This run uses the IHP SG13G2 PDK with a modified .lib file. The gates' delay, capacitance and power values were changed, so the results differ from those of the original IHP SG13G2. The other PDK files (.lef, .gds, wire RC) are unchanged.

## src/rtl/ride_queue_pkg.sv

```systemverilog
// Shared constants for the ride queue controller: command bit positions,
// count width, arm-state encoding and active-low seven-segment patterns.
package ride_queue_pkg;

    localparam int CNT_W = 8;

    localparam int CMD_ADD1 = 0;
    localparam int CMD_ADD2 = 1;
    localparam int CMD_ADD3 = 2;
    localparam int CMD_RIDE = 3;

    typedef enum logic {
        ST_ARMED  = 1'b0,
        ST_LOCKED = 1'b1
    } arm_state_t;

    // Segment order is {g,f,e,d,c,b,a}; a lit segment is driven low.
    localparam logic [6:0] SEG_BLANK = 7'b1111111;
    localparam logic [9:0][6:0] SEG_DIGITS = {
        7'b0010000,  // 9
        7'b0000000,  // 8
        7'b1111000,  // 7
        7'b0000010,  // 6
        7'b0010010,  // 5
        7'b0011001,  // 4
        7'b0110000,  // 3
        7'b0100100,  // 2
        7'b1111001,  // 1
        7'b1000000   // 0
    };
    localparam logic [6:0] SEG_ZERO = SEG_DIGITS[0];

    function automatic logic [6:0] seg_pattern(input logic [3:0] digit, input logic blank);
        if (blank || (digit > 4'd9)) begin
            return SEG_BLANK;
        end
        return SEG_DIGITS[digit];
    endfunction

endpackage

```

## src/rtl/ride_queue_seg7_dec.sv

```systemverilog
// Single-digit seven-segment decoder; digits above 9 or a blank request
// produce an all-dark pattern.
module seg7_dec
    import ride_queue_pkg::*;
(
    input  logic [3:0] digit,
    input  logic       blank,
    output logic [6:0] seg
);

    assign seg = seg_pattern(digit, blank);

endmodule

```

## src/rtl/ride_queue_ctrl.sv

```systemverilog
// Ride queue counter: tick-qualified one-hot commands add people or dispatch
// rides. Optional HEX display outputs are built when RIDE_QUEUE_SEG_EN is defined.
module ride_queue_ctrl
    import ride_queue_pkg::*;
#(
    parameter int STEP     = 4,
    parameter int RIDE_CAP = 8,
    parameter int MAX_WAIT = 20
) (
    input  logic       CLOCK_50,
    input  logic       RESET_N,
    input  logic       tick,
    input  logic [3:0] cmd,
    output logic [6:0] wait_cnt,
    output logic [3:0] rides_avail,
    output logic [7:0] rides_done,
    output logic       err
`ifdef RIDE_QUEUE_SEG_EN
    ,
    output logic [6:0] HEX0,
    output logic [6:0] HEX1,
    output logic [6:0] HEX3
`endif
);

    localparam logic [CNT_W-1:0] STEP_W = CNT_W'(STEP);
    localparam logic [CNT_W-1:0] CAP_W  = CNT_W'(RIDE_CAP);
    localparam logic [CNT_W-1:0] MAX_W  = CNT_W'(MAX_WAIT);

    arm_state_t       state_reg, state_next;
    logic [CNT_W-1:0] wait_reg, wait_next;
    logic [3:0]       avail_reg, avail_next;
    logic [7:0]       done_reg, done_next;
    logic             err_reg, err_next;

    logic             cmd_valid;
    logic [CNT_W-1:0] add_amt;
    logic [CNT_W-1:0] add_sum;

    assign cmd_valid = $onehot(cmd);

    always_comb begin
        add_amt = '0;
        if (cmd[CMD_ADD1]) begin
            add_amt = STEP_W;
        end else if (cmd[CMD_ADD2]) begin
            add_amt = CNT_W'(2 * STEP);
        end else if (cmd[CMD_ADD3]) begin
            add_amt = CNT_W'(3 * STEP);
        end
    end

    assign add_sum = wait_reg + add_amt;

    // A held switch is accepted once; only a tick with no command re-arms.
    always_comb begin
        state_next = state_reg;
        wait_next  = wait_reg;
        done_next  = done_reg;
        err_next   = err_reg;
        if (tick) begin
            if (!cmd_valid) begin
                state_next = ST_ARMED;
            end else if (state_reg == ST_ARMED) begin
                state_next = ST_LOCKED;
                if (cmd[CMD_RIDE]) begin
                    if (wait_reg >= CAP_W) begin
                        wait_next = wait_reg - CAP_W;
                        done_next = done_reg + 8'd1;
                        err_next  = 1'b0;
                    end else begin
                        err_next  = 1'b1;
                    end
                end else if (add_sum <= MAX_W) begin
                    wait_next = add_sum;
                    err_next  = 1'b0;
                end else begin
                    err_next  = 1'b1;
                end
            end
        end
        avail_next = 4'(wait_next / CAP_W);
    end

    always_ff @(posedge CLOCK_50 or negedge RESET_N) begin
        if (!RESET_N) begin
            state_reg <= ST_ARMED;
            wait_reg  <= '0;
            avail_reg <= '0;
            done_reg  <= '0;
            err_reg   <= 1'b0;
        end else begin
            state_reg <= state_next;
            wait_reg  <= wait_next;
            avail_reg <= avail_next;
            done_reg  <= done_next;
            err_reg   <= err_next;
        end
    end

    assign wait_cnt    = wait_reg[6:0];
    assign rides_avail = avail_reg;
    assign rides_done  = done_reg;
    assign err         = err_reg;

`ifdef RIDE_QUEUE_SEG_EN
    // Digits are decoded from the next-state values so the displays are
    // registered alongside wait_cnt and rides_avail.
    logic [3:0] dig_next [3];
    logic       blk_next [3];
    logic [6:0] seg_next [3];
    logic [6:0] hex_reg  [3];

    assign dig_next[0] = 4'(wait_next % 8'd10);
    assign blk_next[0] = 1'b0;
    assign dig_next[1] = 4'(wait_next / 8'd10);
    assign blk_next[1] = (wait_next < 8'd10);
    assign dig_next[2] = avail_next;
    assign blk_next[2] = 1'b0;

    for (genvar gi = 0; gi < 3; gi++) begin : g_seg
        seg7_dec u_dec (
            .digit (dig_next[gi]),
            .blank (blk_next[gi]),
            .seg   (seg_next[gi])
        );

        always_ff @(posedge CLOCK_50 or negedge RESET_N) begin
            if (!RESET_N) begin
                hex_reg[gi] <= (gi == 1) ? SEG_BLANK : SEG_ZERO;
            end else begin
                hex_reg[gi] <= seg_next[gi];
            end
        end
    end

    assign HEX0 = hex_reg[0];
    assign HEX1 = hex_reg[1];
    assign HEX3 = hex_reg[2];
`endif

endmodule

```

## config.mk

```make
export PLATFORM = ihp-sg13g2
export DESIGN_NAME = ride_queue_ctrl
export DESIGN_NICKNAME = d
export VERILOG_FILES = /design/src/rtl/ride_queue_pkg.sv /design/src/rtl/ride_queue_seg7_dec.sv /design/src/rtl/ride_queue_ctrl.sv
export SDC_FILE = /design/constraint.sdc
export NUM_CORES = 1
export LEC_CHECK = 0
export CAP_MARGIN = 10
export CORE_AREA = 18 18 81 84
export CTS_CLUSTER_DIAMETER = 40
export DETAILED_ROUTE_END_ITERATION = 12
export DIE_AREA = 0 0 99 102
export DONT_BUFFER_PORTS = 1
export LIB_FILES = /design/modified/sg13g2_stdcell_typ_1p20V_25C.lib
export PLACE_DENSITY = 0.71
export SLEW_MARGIN = 20
export SYNTH_ARGS = -nofsm -noshare
export SYNTH_HDL_FRONTEND = slang
export SYNTH_SLANG_ARGS = --single-unit
```

## constraint.sdc

```tcl
create_clock -name CLOCK_50 -period 1.53 [get_ports CLOCK_50]
set_input_delay 0.306 -clock CLOCK_50 [delete_from_list [all_inputs] [get_ports CLOCK_50]]
set_output_delay 0.306 -clock CLOCK_50 [all_outputs]
set_load 0.02 [all_outputs]
```

## ihp-sg13g2_excerpts/config.mk

```make
# Some lines of ihp-sg13g2/config.mk
# The design's config.mk overrides what is set with ?=.
export DONT_USE_CELLS += \
sg13g2_lgcp_1 \
sg13g2_sighold \
sg13g2_slgcp_1 \
sg13g2_dfrbp_2
export IO_PLACER_V ?= Metal2
export IO_PLACER_H ?= Metal3
export MIN_ROUTING_LAYER    ?= Metal2
export MAX_ROUTING_LAYER    ?= Metal5
```

## ihp-sg13g2_excerpts/tech.lef

```lef
# Some lines of ihp-sg13g2/lef/sg13g2_tech.lef
LAYER Metal1
  TYPE ROUTING ;
  DIRECTION HORIZONTAL ;
  PITCH 0.42 ;
  WIDTH 0.16 ;
END Metal1
LAYER Metal2
  TYPE ROUTING ;
  DIRECTION VERTICAL ;
  PITCH 0.48 ;
  WIDTH 0.20 ;
END Metal2
LAYER Metal3
  TYPE ROUTING ;
  DIRECTION HORIZONTAL ;
  PITCH 0.42 ;
  WIDTH 0.20 ;
END Metal3
LAYER Metal4
  TYPE ROUTING ;
  DIRECTION VERTICAL ;
  PITCH 0.48 ;
  WIDTH 0.20 ;
END Metal4
LAYER Metal5
  TYPE ROUTING ;
  DIRECTION HORIZONTAL ;
  PITCH 0.42 ;
  WIDTH 0.20 ;
END Metal5
# Some lines of ihp-sg13g2/lef/sg13g2_stdcell.lef
SITE CoreSite
  CLASS CORE ;
  SIZE 0.48 BY 3.78 ;
END CoreSite
```

## ihp-sg13g2_excerpts/setRC.tcl

```tcl
# Some lines of ihp-sg13g2/setRC.tcl
# Resistance in kohm and capacitance in pF, per um of wire. Final timing uses extracted values instead.
set_layer_rc -layer Metal2 -resistance 2.53519E-03 -capacitance 1.69121E-04
set_layer_rc -layer Metal3 -resistance 1.54329E-03 -capacitance 1.82832E-04
set_layer_rc -layer Metal4 -resistance 6.31424E-04 -capacitance 1.66454E-04
set_layer_rc -layer Metal5 -resistance 6.84051E-04 -capacitance 8.57431E-05
set_wire_rc -signal -resistance 2.07259E-03 -capacitance 1.73072E-04
set_wire_rc -clock -resistance 2.48603E-03 -capacitance 1.44812E-04
```

## ihp-sg13g2_excerpts/modified/cells.lib

```liberty
/* modified .lib: these are not the original PDK's values */
/* Excerpt of the modified library that the flow read. It holds, for a selection of cell families,
   the type with the most instances after synthesis of the first run. Some cells of the worst setup
   path after synthesis of the first run are included. Delay tables are given for some arcs of that
   path, cut to the rows and columns near its slews and loads. Of an arc's conditions, only those
   that set its delay on the path are kept. Further tables are examples, with their first few index
   points only. Other cells, attributes and tables are omitted. */
/* /design/modified/sg13g2_stdcell_typ_1p20V_25C.lib (modified) */
library (sg13g2_stdcell_typ_1p20V_25C) {
  delay_model : table_lookup;
  capacitive_load_unit (1,pf);
  leakage_power_unit : "1pW";
  time_unit : "1ns";
  voltage_unit : "1V";
  nom_voltage : 1.2;
  power_lut_template (POWER_7x7ds1) {
    variable_1 : input_transition_time;
    variable_2 : total_output_net_capacitance;
  }
  lu_table_template (TIMING_DELAY_7x7ds1) {
    variable_1 : input_net_transition;
    variable_2 : total_output_net_capacitance;
  }
  power_lut_template (passive_POWER_7x1ds1) {
    variable_1 : input_transition_time;
  }
  cell (sg13g2_a21oi_1) {
    area : 9.072;
    cell_leakage_power : 164.847;
    pin (Y) {
      direction : "output";
      function : "!((A1*A2)+B1)";
      max_capacitance : 0.3;
      timing () {
        related_pin : "B1";
        timing_sense : negative_unate;
        timing_type : combinational;
        when : "(A1 * !A2)";
        cell_rise (TIMING_DELAY_7x7ds1) {
          index_1 ("0.0966, 0.174");
          index_2 ("0.001, 0.0234, 0.039");
          values ( \
            "0.0657563, 0.196069, 0.279629", \
            "0.0810178, 0.226985, 0.311416" \
          );
        }
      }
    }
    pin (A1) {
      direction : "input";
      capacitance : 0.00286322;
    }
    pin (A2) {
      direction : "input";
      capacitance : 0.00289702;
    }
    pin (B1) {
      direction : "input";
      capacitance : 0.00273438;
    }
  }
  cell (sg13g2_and4_1) {
    area : 14.5152;
    cell_leakage_power : 142.794;
    pin (X) {
      direction : "output";
      function : "(A*B*C*D)";
      max_capacitance : 0.3;
      timing () {
        related_pin : "C";
        timing_sense : positive_unate;
        timing_type : combinational;
        cell_rise (TIMING_DELAY_7x7ds1) {
          index_1 ("0.0186, 0.0966, 0.174");
          index_2 ("0.001, 0.0234");
          values ( \
            "0.149245, 0.240781", \
            "0.180384, 0.272238", \
            "0.204117, 0.297234" \
          );
        }
      }
    }
    pin (A) {
      direction : "input";
      capacitance : 0.00286742;
    }
    pin (B) {
      direction : "input";
      capacitance : 0.00301991;
    }
    pin (C) {
      direction : "input";
      capacitance : 0.00301434;
    }
    pin (D) {
      direction : "input";
      capacitance : 0.00302397;
    }
  }
  cell (sg13g2_buf_1) {
    area : 7.2576;
    cell_leakage_power : 88.2536;
    pin (X) {
      direction : "output";
      function : "A";
      max_capacitance : 0.3;
      timing () {
        related_pin : "A";
        timing_sense : positive_unate;
        timing_type : combinational;
        cell_rise (TIMING_DELAY_7x7ds1) {
          index_1 ("0.0186, 0.0966, 0.174");
          index_2 ("0.001, 0.0234, 0.039");
          values ( \
            "0.0457248, 0.10609, 0.14618", \
            "0.0763364, 0.13729, 0.177445", \
            "0.095485, 0.157117, 0.197196" \
          );
        }
      }
    }
    pin (A) {
      direction : "input";
      capacitance : 0.00258026;
    }
  }
  cell (sg13g2_dfrbpq_1) {
    area : 48.9888;
    cell_leakage_power : 576.883;
    pin (Q) {
      direction : "output";
      function : "IQ";
      max_capacitance : 0.3;
      timing () {
        related_pin : "CLK";
        timing_sense : non_unate;
        timing_type : rising_edge;
        cell_rise (TIMING_DELAY_7x7ds1) {
          index_1 ("0.0186, 0.0966, 0.174");
          index_2 ("0.001, 0.0234");
          values ( \
            "0.154749, 0.21934", \
            "0.191944, 0.257105", \
            "0.217356, 0.282398" \
          );
        }
      }
    }
    pin (CLK) {
      direction : "input";
      capacitance : 0.00232653;
      internal_power () {
        rise_power (passive_POWER_7x1ds1) {
          index_1 ("0.0186, 0.0966, 0.174");
          values ( \
            "0.00740136, 0.00714254, 0.00716022" \
          );
        }
      }
    }
    pin (D) {
      direction : "input";
      capacitance : 0.00119248;
    }
    pin (RESET_B) {
      direction : "input";
      capacitance : 0.00427279;
    }
    ff (IQ,IQN) {
      clear : "RESET_B'";
      clocked_on : "CLK";
      next_state : "D";
    }
  }
  cell (sg13g2_inv_1) {
    area : 5.4432;
    cell_leakage_power : 77.4939;
    pin (Y) {
      direction : "output";
      function : "!(A)";
      max_capacitance : 0.3;
      timing () {
        related_pin : "A";
        timing_sense : negative_unate;
        timing_type : combinational;
        cell_rise (TIMING_DELAY_7x7ds1) {
          index_1 ("0.0186, 0.0966, 0.174");
          index_2 ("0.001, 0.0234");
          values ( \
            "0.0222099, 0.0916887", \
            "0.0430201, 0.137569", \
            "0.053416, 0.173912" \
          );
        }
      }
    }
    pin (A) {
      direction : "input";
      capacitance : 0.00260938;
    }
  }
  cell (sg13g2_mux2_1) {
    area : 18.144;
    cell_leakage_power : 253.729;
    pin (X) {
      direction : "output";
      function : "(!S*A0)+(S*A1)";
      max_capacitance : 0.3;
      timing () {
        related_pin : "A0";
        timing_sense : positive_unate;
        timing_type : combinational;
        cell_rise (TIMING_DELAY_7x7ds1) {
          index_1 ("0.0186, 0.0966, 0.174");
          index_2 ("0.001, 0.0234");
          values ( \
            "0.0894269, 0.169364", \
            "0.129626, 0.209939", \
            "0.156981, 0.238305" \
          );
        }
      }
    }
    pin (A0) {
      direction : "input";
      capacitance : 0.00330885;
    }
    pin (A1) {
      direction : "input";
      capacitance : 0.00343269;
    }
    pin (S) {
      direction : "input";
      capacitance : 0.00600987;
    }
  }
  cell (sg13g2_nand2_1) {
    area : 7.2576;
    cell_leakage_power : 127.556;
    pin (Y) {
      direction : "output";
      function : "!(A*B)";
      max_capacitance : 0.3;
    }
    pin (A) {
      direction : "input";
      capacitance : 0.00357855;
    }
    pin (B) {
      direction : "input";
      capacitance : 0.00369287;
    }
  }
  cell (sg13g2_nand4_1) {
    area : 10.8864;
    pin (Y) {
      direction : "output";
      function : "!(A*B*C*D)";
      max_capacitance : 0.3;
      timing () {
        related_pin : "D";
        timing_sense : negative_unate;
        timing_type : combinational;
        cell_fall (TIMING_DELAY_7x7ds1) {
          index_1 ("0.0186, 0.0966");
          index_2 ("0.001, 0.0234, 0.039");
          values ( \
            "0.0912519, 0.286979, 0.421783", \
            "0.119673, 0.318984, 0.454185" \
          );
        }
      }
    }
    pin (A) {
      direction : "input";
      capacitance : 0.00356008;
    }
    pin (B) {
      direction : "input";
      capacitance : 0.00373282;
    }
    pin (C) {
      direction : "input";
      capacitance : 0.00375605;
    }
    pin (D) {
      direction : "input";
      capacitance : 0.00371918;
    }
  }
  cell (sg13g2_nor2b_1) {
    area : 9.072;
    cell_leakage_power : 208.413;
    pin (Y) {
      direction : "output";
      function : "!(A+!B_N)";
      max_capacitance : 0.3;
    }
    pin (A) {
      direction : "input";
      capacitance : 0.00263113;
    }
    pin (B_N) {
      direction : "input";
      capacitance : 0.00203934;
    }
  }
  cell (sg13g2_nor2b_2) {
    area : 12.7008;
    pin (Y) {
      direction : "output";
      function : "!(A+!B_N)";
      max_capacitance : 0.6;
      timing () {
        related_pin : "B_N";
        timing_sense : positive_unate;
        timing_type : combinational;
        cell_rise (TIMING_DELAY_7x7ds1) {
          index_1 ("0.0186, 0.0966");
          index_2 ("0.001, 0.0468, 0.078");
          values ( \
            "0.0762006, 0.207563, 0.294667", \
            "0.113086, 0.244563, 0.331944" \
          );
        }
      }
    }
    pin (A) {
      direction : "input";
      capacitance : 0.00510449;
    }
    pin (B_N) {
      direction : "input";
      capacitance : 0.00241242;
    }
  }
  cell (sg13g2_o21ai_1) {
    area : 9.072;
    cell_leakage_power : 117.775;
    pin (Y) {
      direction : "output";
      function : "!((A1+A2)*B1)";
      max_capacitance : 0.3;
      timing () {
        related_pin : "A1";
        timing_sense : negative_unate;
        timing_type : combinational;
        cell_rise (TIMING_DELAY_7x7ds1) {
          index_1 ("0.0186, 0.0966");
          index_2 ("0.001, 0.0234");
          values ( \
            "0.0634994, 0.212446", \
            "0.0905809, 0.24323" \
          );
        }
      }
      internal_power () {
        related_pin : "B1";
        rise_power (POWER_7x7ds1) {
          index_1 ("0.0186, 0.0966, 0.174");
          index_2 ("0.001, 0.0234, 0.039");
          values ( \
            "0.00119104, 0.00155222, 0.00154686", \
            "0.00108318, 0.00138622, 0.00141363", \
            "0.00118746, 0.00128449, 0.00138039" \
          );
        }
      }
    }
    pin (A1) {
      direction : "input";
      capacitance : 0.00313554;
    }
    pin (A2) {
      direction : "input";
      capacitance : 0.00310676;
    }
    pin (B1) {
      direction : "input";
      capacitance : 0.00298496;
    }
  }
  cell (sg13g2_or4_1) {
    area : 14.5152;
    cell_leakage_power : 179.958;
    pin (X) {
      direction : "output";
      function : "(A+B+C+D)";
      max_capacitance : 0.3;
      timing () {
        related_pin : "A";
        timing_sense : positive_unate;
        timing_type : combinational;
        cell_rise (TIMING_DELAY_7x7ds1) {
          index_1 ("0.0186, 0.0966");
          index_2 ("0.001, 0.0234, 0.039");
          values ( \
            "0.105378, 0.214018, 0.282947", \
            "0.172583, 0.280984, 0.349936" \
          );
        }
      }
    }
    pin (A) {
      direction : "input";
      capacitance : 0.00289839;
    }
    pin (B) {
      direction : "input";
      capacitance : 0.00279681;
    }
    pin (C) {
      direction : "input";
      capacitance : 0.00276012;
    }
    pin (D) {
      direction : "input";
      capacitance : 0.00266816;
    }
  }
  cell (sg13g2_tielo) {
    area : 7.2576;
    cell_leakage_power : 76.3594;
    pin (L_LO) {
      direction : "output";
      function : "0";
    }
  }
  cell (sg13g2_xnor2_1) {
    area : 14.5152;
    cell_leakage_power : 247.354;
    pin (Y) {
      direction : "output";
      function : "!(A^B)";
      max_capacitance : 0.3;
      timing () {
        related_pin : "B";
        timing_sense : positive_unate;
        timing_type : combinational;
        when : "A";
        cell_fall (TIMING_DELAY_7x7ds1) {
          index_1 ("0.0186, 0.0966, 0.174");
          index_2 ("0.001, 0.0234, 0.039");
          values ( \
            "0.112946, 0.256208, 0.356095", \
            "0.163214, 0.310265, 0.410497", \
            "0.195854, 0.344722, 0.444919" \
          );
        }
      }
      internal_power () {
        related_pin : "B";
        rise_power (POWER_7x7ds1) {
          index_1 ("0.0186, 0.0966, 0.174");
          index_2 ("0.001, 0.0234, 0.039");
          values ( \
            "0.00692055, 0.00689179, 0.00673478", \
            "0.0066272, 0.00676435, 0.00673102", \
            "0.00663205, 0.00677648, 0.00672864" \
          );
        }
      }
    }
    pin (A) {
      direction : "input";
      capacitance : 0.00713967;
    }
    pin (B) {
      direction : "input";
      capacitance : 0.00646215;
    }
  }
}
```

(results with the modified .lib)
## After elaboration in Yosys (flattened, before gate mapping)

Cells that the tools add are included.

- Add/subtract/negate cells: 6
- $lt $le $gt $ge: 2
- Eq/ne operators: 2
- Mux-type cells: 13
- Bitwise logic cells: 1
- Reduce and logical (&&, ||, !) cells: 4

Operator list:

| operator | count |
|---|---|
| 8-bit 2-to-1 mux | 4 |
| 7-bit 2-to-1 mux | 3 |
| 5-bit AND reduction | 2 |
| 8-bit by 1-bit adder with 8-bit output, second input constant | 1 |
| 8-bit adder | 1 |
| 8-bit by 4-bit >= comparator with 1-bit output, second input constant | 1 |
| 8-bit by 5-bit <= comparator with 1-bit output, second input constant | 1 |
| 4-bit 2-to-1 mux | 2 |
| 8-bit by 4-bit subtractor with 8-bit output, second input constant | 1 |
| 1-bit by 1-bit adder with 2-bit output | 2 |
| 1-bit 2-to-1 mux | 4 |
| 2-bit by 2-bit adder with 3-bit output | 1 |
| 3-bit by 1-bit == test with 1-bit output, second input constant | 1 |
| 3-bit AND reduction | 1 |
| 2-bit by 1-bit != test with 1-bit output, second input constant | 1 |
| 2-bit nonzero test | 1 |
| 1-bit inverter | 1 |

- Register bits after elaboration: 18
- Bits of input ports: 7

## Longest topological paths before layout

Gate-level depths: netlist of the first run.

- Depth in word-level cells: 10
- Depth in mapped cells: 7
- Mapped depth without buffers: 6

## Least setup slack after synthesis of the first run

No wires, ideal clock.

- Kind: input-to-reg
- Start point: input tick
- End point: register done_reg[7], in the netlist rides_done[7]
- Data arrival time: 1.207 ns
- Slack: 0.193 ns
- Stages: 6
- Buffers on the path: 0
- Cells stage by stage: nor2b_2 -> nand4_1 -> a21oi_1 -> and4_1 -> nand3_1 -> xnor2_1

- Longest elaborated chain between the ends: 1

RTL lines:

| element | RTL line | text |
|---|---|---|
| start: declaration | ride_queue_ctrl.sv:12 | `input logic tick,` |
| 5-bit AND reduction (no line) | -- |  |
| end signal: assignment | ride_queue_ctrl.sv:96 | `done_reg <= done_next;` |
| end: declaration | ride_queue_ctrl.sv:33 | `logic [7:0] done_reg, done_next;` |

No other way between the ends.
A chain may end at the register's enable or synchronous reset.

## Final worst setup path of the first run

- Start point: register wait_reg[2]
- End point: register wait_reg[3]

- Longest elaborated chain between the ends: 6

RTL lines:

| element | RTL line | text |
|---|---|---|
| start: declaration | ride_queue_ctrl.sv:31 | `logic [CNT_W-1:0] wait_reg, wait_next;` |
| start signal: assignment | ride_queue_ctrl.sv:94 | `wait_reg <= wait_next;` |
| parallel branches: the longest is 6 deep, another holds 8-bit adder | -- |  |

Several ways; the timed one is not identified. The select of a mux whose other input is x is not followed.

## The excerpt's cells in the synthesized netlist of the first run

Cells by type:

| cell type | count | total area (um2) |
|---|---|---|
| dfrbpq_1 | 16 | 783.8 |
| o21ai_1 | 14 | 127.0 |
| buf_1 | 11 | 79.8 |
| xnor2_1 | 10 | 145.2 |
| nand2_1 | 8 | 58.1 |
| a21oi_1 | 7 | 63.5 |
| nand4_1 | 4 | 43.5 |
| nor2b_1 | 4 | 36.3 |
| inv_1 | 4 | 21.8 |
| mux2_1 | 1 | 18.1 |
| and4_1 | 1 | 14.5 |
| or4_1 | 1 | 14.5 |
| nor2b_2 | 1 | 12.7 |
| tielo | 1 | 7.3 |
| types not in the excerpt (13) | 31 | 326.6 |
| total | 114 | 1752.7 |

## Worst setup path after synthesis of the first run, arc by arc

No wires, ideal clock.

- Kind: input-to-reg
- Input arrival: 0.3060 ns

Arcs:

| cell type | timing arc | transitions | input slew (ns) | fanout | load (pF) | cell delay (ns) | output arrival (ns) |
|---|---|---|---|---|---|---|---|
| nor2b_2 | B_N to Y | rise to rise | 0.0000 | 3 | 0.0106 | 0.0948 | 0.4008 |
| nand4_1 | D to Y | rise to fall | 0.0617 | 3 | 0.0084 | 0.1721 | 0.5729 |
| a21oi_1 | B1 to Y | fall to rise | 0.1431 | 2 | 0.0061 | 0.1068 | 0.6797 |
| and4_1 | C to X | rise to rise | 0.0883 | 3 | 0.0143 | 0.2316 | 0.9113 |
| nand3_1 | C to Y | rise to fall | 0.0918 | 1 | 0.0064 | 0.1269 | 1.0382 |
| xnor2_1 | B to Y | fall to fall | 0.1065 | 1 | 0.0012 | 0.1687 | 1.2069 |

- Data arrival time: 1.2069 ns
- Data required time: 1.3996 ns
- Slack: 0.1926 ns

(results with the modified .lib)
==> out/results.ini, run 1 <==
[detailed_routing]
wl_mm=2.91
dr.pass1.iters=4
wl_metal3_mm=1.13
metal2_length_mm=1.67
drtAntennaViolNets=0
wl_metal4_um=104
vias=757
drt_iter0_drc=67
viasPerCell=6.53
drc=0
wl_per_cell_um=25.1

[timing]
setup_viol=0
drv_fanout=0
maxSlewViolCount=0
worstMarginPinSlew_ns=0.274
rsz0062_at_grt=no
layout_setup_ws_ns=0.193
relSlewSlack_pct=89.1
hold_viol=0
clock_skew_ns=0.00328
finalSetupTns_ns=0
timing.fmax_mhz=748
min_period_over_period_pct=87.4
min_period_ns=1.34
whs_ns=0.247

[floorplanning]
io_pins=27
die_y_um=102
nWellTaps=0
rows=17
core_area_um2=4010
start_util_pct=43.7
die_w_um=99
dieArea_um2=10100

[clocking]
cts_buffers=5
clkLatencyLatePin_ns=0.15
cts-root-buf=buf_2
clk_pin_slew_ns=0.04
postCtsSetupBuffers=0
clockBufferDepth=2
cts_tree=built
htree_levels=2
holdBufCountCts=0
cts-resized-gates=0
cts.sinks=16

[critical_path]
critPathCaptureType=flip-flop
crit_path_max_fanout=7
cp-start-kind=flip-flop
crit_arrival_ns=1.37
path_class=reg -> reg
critPathRequiredTime_ns=1.56

[synth]
synthDominantCellAreaShare_pct=44.7
yosysSeqAreaShare_pct=44.7
ys.flop_type=dfrbpq_1
synth_area_leaders=dfrbpq_1, xnor2_1, o21ai_1, buf_1, a21oi_1
synth_cell_type_count=27
netlist_instances=114
syn_avg_cell_area_um2=15.4
yosysWarnings=1
yosysTopAreaCell=dfrbpq_1
ys_ff_latch=16
syn-cell-area_um2=1750

[place]
place_hpwl_mm=2.39
pre_cts_ws_ns=0.127
io_buffers=0
globalplace.congestion=0.477

[final_layout]
final_cell_mix=dfrbpq_1, o21ai_1, xnor2_1
seq_area_um2=784
multi_input_area_um2=842
drive_gt1_share_pct=6.03
largest_reg_flops=8
final_core_util_pct=44.2
fillers=241
diodes=0
final_common_cell=dfrbpq_1
final_nets=125
area_growth_pct=1.14

[global_routing]
first_global_vias=736
globalRouteTotalUtil_pct=4.28
grt_pass1_wl_mm=4.74
grt_max_degree=17
grt_overflow_total=0
antenna_found_initial=0

[power]
ir_drop_mv=5.57
leakagePower_uw=0.191
power.density_nw_per_um2=575

[job]
cap_violations=0

[run_status]
status=finished, final reports clean

[min_path]
min_path_type=in -> async

critical path: stages, from the launching register on:
cell	delay, ns
dfrbpq_1	0.31
nand3b_1	0.21
o21ai_1	0.15
o21ai_1	0.11
a21oi_2	0.15
a21oi_1	0.12
xnor2_1	0.16
layout make-up:
type	count	area share, %
Sequential cell	16	44.2
Multi-Input combinational cell	80	47.5
Inverter	4	1.23
Timing Repair Buffer	9	3.68
Clock buffer	5	2.56
Tie cell	2	0.819
Yosys cell counts (2+ instances only):
| cell type | number |
|---|---|
| nor3_1 | 2 |
| nor2_1 | 4 |
| a21oi_1 | 7 |
| dfrbpq_1 | 16 |
| nand3_1 | 6 |
| nand2_1 | 8 |
| nor2b_1 | 4 |
| o21ai_1 | 14 |
| inv_1 | 4 |
| buf_2 | 2 |
| nand3b_1 | 2 |
| xnor2_1 | 10 |
| xor2_1 | 4 |
| nand4_1 | 4 |
| nand2b_1 | 5 |
| buf_1 | 11 |
stage by stage:
stage               cell area, µm²  std cells  total power [µW]
finish                        1770        116              1020
global route                  1770        116              1090
CTS                           1770        116              1030
detailed placement            1730        111               905
global placement              1730        111               894
floorplan                     1760        115               841
where the power goes:
part           total (µW)  internal [µW]  switching (µW)
Clock                 124           50.8            73.3
Sequential            580            477             104
Combinational         315           93.5             221
Total                1020            621             398
per-layer routing:
layer	part of all wire, %	vias to the layer above	track usage [%]
Metal5	0	-	0
Metal4	3.6	0	0.235
Metal1	-	396	-
Metal2	58	343	11.8
Metal3	39	18	5.76
path summary, 6_finish.rpt:
kind / start / to / slack (ns) / cells after the start
max: wait_reg[2] / wait_reg[3] / 0.19 / 6
min: RESET_N / wait_reg[5] / 0.25 / 0
max reg2reg: wait_reg[2] / wait_reg[3] / 0.19 / 6
min reg2reg: wait_reg[7] / wait_reg[7] / 0.29 / 2
max in group asynchronous: RESET_N / wait_reg[2] / 1.26 / 0
min in group CLOCK_50: wait_reg[7] / wait_reg[7] / 0.29 / 2
cells by family (layout without fill, tap and decap cells):
logic type      Yosys count  in the layout  share of synthesized area, %
xor+xnor                 14             14                          11.6
simple gates             40             40                          21.5
mux                       1              1                          1.04
buf+inv                  17             18                          6.83
other cells               1              2                         0.414
compound gates           25             25                          13.9
flops                    16             16                          44.7
No activity file was read; power rests on OpenSTA's default activity.
==> inputs of run 2 (changes only) <==
- ABC_AREA: default -> 1
- PLACE_DENSITY: 0.71 -> 0.77
(results with the modified .lib)
==> run 2 against run 1 <==
Compared with the run above: cell count grew 26%; clock skew is 0.0015 ns higher; clock power increased by 9.7%; largest cell class unchanged; critical endpoint is now wait_reg[2]; combinational power grew 37%; via count rose by 15%; highest routed layer unchanged; register-to-register slack improved by 0.03 ns; maximum frequency rose by 2.1%; synthesized cell count is 28% higher; cell area is 9.1% higher; area after synthesis rose by 12%.
==> out/results.ini, run 2 <==
[synth]
synthMuxAreaShare_pct=0
syn-cell-area_um2=1960
synth_comb_area_leader=simple AND/OR/NAND/NOR gates
ys.flop_type=dfrbpq_1
synth-xor-area-share_pct=5.91
synth_compound_area_share_pct=8.60
netlist_top_cells_count=nor2_1, inv_1, dfrbpq_1, buf_1, nor3_1
yosys.cell_count.top_type=nor2_1
synthDominantCellAreaShare_pct=39.9
syn_avg_cell_area_um2=13.4
yosysTopAreaCell=dfrbpq_1
yosysSeqAreaShare_pct=39.9
ys_ff_latch=16
yosysWarnings=1
synth_cell_type_count=26
yosys.area_share.simple_pct=32.3
synth_area_leaders=dfrbpq_1, nor2_1, inv_1, nor3_1, xnor2_1
netlist_instances=146

[detailed_routing]
metal2_length_mm=1.76
drt_iter0_drc=110
drc=0
wl_metal3_mm=1.29
drtAntennaViolNets=0
wl_metal4_um=115
wl_per_cell_um=21.7
dr.pass1.iters=4
wl_mm=3.16
vias=873
viasPerCell=5.98

[timing]
drv_fanout=0
min_period_ns=1.31
clock_skew_ns=0.00482
setup_viol=0
whs_ns=0.232
maxSlewViolCount=0
timing.fmax_mhz=763
finalSetupTns_ns=0
hold_viol=0
worstMarginPinSlew_ns=0.240
rsz0062_at_grt=no
relSlewSlack_pct=90.4
min_period_over_period_pct=85.6

[power]
power.density_nw_per_um2=604
design_power_total_uw=1170
leakagePower_uw=0.173
ir_drop_mv=4.80

[final_layout]
stdcell_area_um2=1930
area_growth_pct=-1.48
final_cell_mix=nor2_1, inv_1, dfrbpq_1
largest_reg_flops=8
diodes=0
fillers=266
drive_gt1_share_pct=15.8
final_nets=155
final_common_cell=nor2_1
stdcell_count=146

[critical_path]
r2r_slack_ns=0.22
reg2reg_to=wait_reg[2]
critPathLaunch=wait_reg[3]
r2r-start=wait_reg[3]
slowest_stage=dfrbpq_1
crit_path_max_fanout=6
crit_arrival_ns=1.36
slowest_delay_ns=0.21
path_cells=inv_1, nor3_2, a21oi_2, nor3_2, a21oi_1, nor3_2, inv_2, nor2_2, nor2_1, nor2_1, inv_1
critPathCaptureType=flip-flop
cpMostUsedCell=nor3_2
critPathRequiredTime_ns=1.58
worstRegToRegCells=11
path_class=reg -> reg
endpoint=wait_reg[2]
cp-start-kind=flip-flop

[floorplanning]
die_y_um=102
rows=17
io_pins=27
nWellTaps=0
die_w_um=99
start_util_pct=49.0
core_area_um2=4010
dieArea_um2=10100

[clocking]
cts-root-buf=buf_2
cts_buffers=5
clkLatencyLatePin_ns=0.17
clockBufferDepth=2
postCtsSetupBuffers=0
cts_tree=built
cts.sinks=16
clk_pin_slew_ns=0.05
holdBufCountCts=0
htree_levels=2
cts-resized-gates=0

[global_routing]
grt_pass1_wl_mm=5.39
grt_max_degree=17
grt_overflow_total=0
first_global_vias=879
globalRouteTotalUtil_pct=4.91
antenna_found_initial=0

[min_path]
min_path_type=in -> async

[place]
place_inst=141
globalplace.congestion=0.481
io_buffers=0
place_hpwl_mm=2.59
postPlaceCellArea_um2=1890

[run_status]
status=finished, final reports clean

[job]
cap_violations=0

[run 2: cell count changes after synthesis, moves of 7 or more]
cell,before,now
nor2_1,4,28
inv_1,4,20
nor3_1,2,11
o21ai_1,14,7
[run 2: through the flow]
stage               utilization, %  setup slack, ns
floorplan                        -            0.246
global placement              47.1            0.192
detailed placement            47.1            0.141
CTS                           48.2            0.242
global route                  48.2           0.0768
finish                        48.2            0.220
[run 2: critical path: cells and delay by family, from the launching register on]
kind	cells	cell delay, ns
buffers and inverters	3	0.17
AO/OA/AOI/OAI	2	0.17
flip-flops	1	0.21
AND/OR/NAND/NOR	6	0.62
[run 2: cell families (layout without fill, tap and decap cells)]
group / Yosys count / after routing
xor+xnor: 8 / 8
compound gates: 17 / 17
buf+inv: 34 / 33
flops: 16 / 16
other cells: 1 / 2
simple gates: 70 / 70
[run 2: per-layer routing]
metal	global-route usage [%]	share of wire, %
Metal2	12.4	56
Metal3	7.66	41
Metal4	0.0470	3.6
Metal5	0	0
[run 2: final cells by class]
| cell class | instances | area (µm²) | share of cell area, % |
|---|---|---|---|
| multi-input combinational | 95 | 920 | 47.6 |
| tie | 2 | 14.5 | 0.750 |
| inverter | 22 | 127 | 6.57 |
| clock buffer | 5 | 45.4 | 2.35 |
| sequential | 16 | 784 | 40.5 |
| timing repair buffer | 6 | 43.5 | 2.25 |
[run 2: where the power goes]
| group | switching (µW) | total, µW | internal (µW) |
|---|---|---|---|
| Sequential | 112 | 602 | 491 |
| Clock | 85.1 | 136 | 51.0 |
| Combinational | 296 | 430 | 134 |
| Total | 493 | 1170 | 676 |
[run 2: worst min-delay path by stage]
stage          startpoint       endpoint  slack [ns]  depth (start not counted)
2_1_floorplan   state_reg      state_reg        0.30                          1
6_report          RESET_N  rides_done[6]        0.23                          0
5_1_grt           RESET_N  rides_done[5]        0.21                          0
3_3_place_gp    state_reg      state_reg        0.31                          1
4_1_cts           RESET_N  rides_done[6]        0.23                          0
3_5_place_dp    state_reg      state_reg        0.31                          1
==> inputs of run 3 (changes only) <==
- HOLD_SLACK_MARGIN: default -> 0.05
- PLACE_DENSITY: 0.77 -> 0.8
- clock period: 1.53 -> 1.17 ns (I/O delays scaled with it)
(results with the modified .lib)
==> run 3 against run 2 <==
Compared with the run above: the run now ends with negative setup slack unresolved; die area is the same; core utilization grew 9.0 points; clock-buffer cell count is the same; global-route usage grew 0.82 points; critical path depth grew 1; combinational power grew 100%; maximum frequency shrank 1.9%; largest cell class unchanged; largest power group is now combinational logic; highest routed layer unchanged.
==> out/results.ini, run 3 (synthesis gave the netlist of run 2 again) <==
[timing]
min_period_ns=1.34
drv_fanout=0
setup_viol=7
maxSlewViolCount=0
relSlewSlack_pct=89.8
hold_viol=0
layout_setup_ws_ns=-0.166
worstMarginPinSlew_ns=0.256
finalSetupTns_ns=-0.974
rsz0062_at_grt=yes
timing.fmax_mhz=749
min_period_over_period_pct=114
clock_skew_ns=0.00662

[final_layout]
largest_reg_flops=8
drive_gt1_share_pct=30.2
fillers=227
final_nets=188
final_common_cell=buf_1
final_cell_mix=buf_1, nor2_1, inv_1
area_growth_pct=16.8
stdcell_area_um2=2290
diodes=0

[global_routing]
grt_pass1_wl_mm=6.24
globalRouteTotalUtil_pct=5.74
grt_overflow_total=0
antenna_found_initial=0
grt_max_degree=17
first_global_vias=1036

[detailed_routing]
drtAntennaViolNets=0
wl_per_cell_um=22.9
dr.pass1.iters=4
drc=0
vias=1049
drt_iter0_drc=167
viasPerCell=5.86
wl_mm=4.09

[power]
sw_frac_of_total_pct=44.3
seq_power_share_pct=40.9
p_sw_uw=789
ir_drop_mv=6.23
power.density_nw_per_um2=776
leakagePower_uw=0.153
pwr-share-comb_pct=49.1
clkPwrFrac_pct=10.0
p_int_uw=991

[critical_path]
r2r-start=wait_reg[2]
crit_arrival_ns=1.40
crit_path_max_fanout=6
cp-start-kind=flip-flop
critPathLaunch=wait_reg[2]
critPathCaptureType=flip-flop
path_class=reg -> reg
critPathRequiredTime_ns=1.24

[clocking]
cts.sinks=16
holdBufCountCts=0
cts-root-buf=buf_2
cts_buffers=5
clk_pin_slew_ns=0.05
clockBufferDepth=2
cts_tree=built
htree_levels=2
clkLatencyLatePin_ns=0.17

[place]
postPlaceCellArea_um2=2020
place_hpwl_mm=2.79
globalplace.congestion=0.497
io_buffers=0

[floorplanning]
die_y_um=102
rows=17
start_util_pct=49.0
io_pins=27
nWellTaps=0
die_w_um=99
dieArea_um2=10100
core_area_um2=4010

[job]
cap_violations=0

[min_path]
min_path_type=in -> async

[run_status]
status=finished with violations
violations=negative setup slack

[run 3: cell count changes in the layout (fill, tap and decap cells not counted), sizes merged]
cell / previous run / this run
buf: 11 / 44
[run 3: power by group through the flow]
| stage | logic [µW] | registers, µW | clock network [µW] |
|---|---|---|---|
| CTS | 790 | 720 | 180 |
| finish | 874 | 728 | 177 |
| global route | 963 | 738 | 206 |
| floorplan | 490 | 779 | 0 |
| detailed placement | 721 | 724 | 0 |
| global placement | 691 | 720 | 0 |
[run 3: path summary, 6_finish.rpt]
check | endpoint | slack (ns) | depth (start not counted)
worst max-delay path | wait_reg[2] | -0.17 | 12
worst min-delay path | wait_reg[7] | 0.15 | 0
worst max register to register | wait_reg[2] | -0.17 | 12
worst min register to register | state_reg | 0.32 | 1
max in group asynchronous | rides_done[3] | 0.99 | 0
min in group CLOCK_50 | state_reg | 0.28 | 3
[run 3: layout make-up]
class                   count  area, µm²  area share, %
multi-input cells          95       1020           44.4
repair buffers             39        290           12.7
inverters                  22        138           6.01
flip-flops and latches     16        787           34.3
tie cells                   2       14.5          0.633
clock buffers               5       45.4           1.98
[run 3: repair_timing]
item | in CTS | in global routing
resized for setup | 11 | 21
setup buffers | 10 | 5
pin swaps | 7 | 7
gates cloned | 0 | 0
endpoints found under the setup margin | 10 | 15
[run 3: worst max-delay path: stages, from the launching register on]
cell and delay [ns]:
dfrbpq_2 0.20, inv_2 0.04, nor3_2 0.11, a21oi_2 0.10, nor3_2 0.12, buf_2 0.11
o21ai_1 0.09, nor2_2 0.07, nand2b_2 0.07, nor2_2 0.14, nor2_1 0.07, nor2_1 0.06
inv_1 0.04
[run 3: per-layer routing]
metal | wire, µm | GRT usage [%] | part of all wire, % | up-vias
Metal1 | - | - | - | 524
Metal2 | 2180 | 14.2 | 53 | 461
Metal3 | 1610 | 8.84 | 39 | 64
Metal4 | 302 | 0.423 | 7.4 | 0
Metal5 | 0 | 0 | 0 | -
[run 3: through the flow]
stage	hold WS, ns	setup WS, ns	cells	total power (µW)	util [%]
finish	0.152	-0.166	179	1780	57.2
global route	0.132	-0.291	179	1910	57.2
CTS	0.157	-0.0630	174	1690	54.2
detailed placement	0.311	-0.171	159	1450	50.4
global placement	0.309	-0.117	159	1410	50.4
floorplan	0.295	-0.0422	147	1270	-
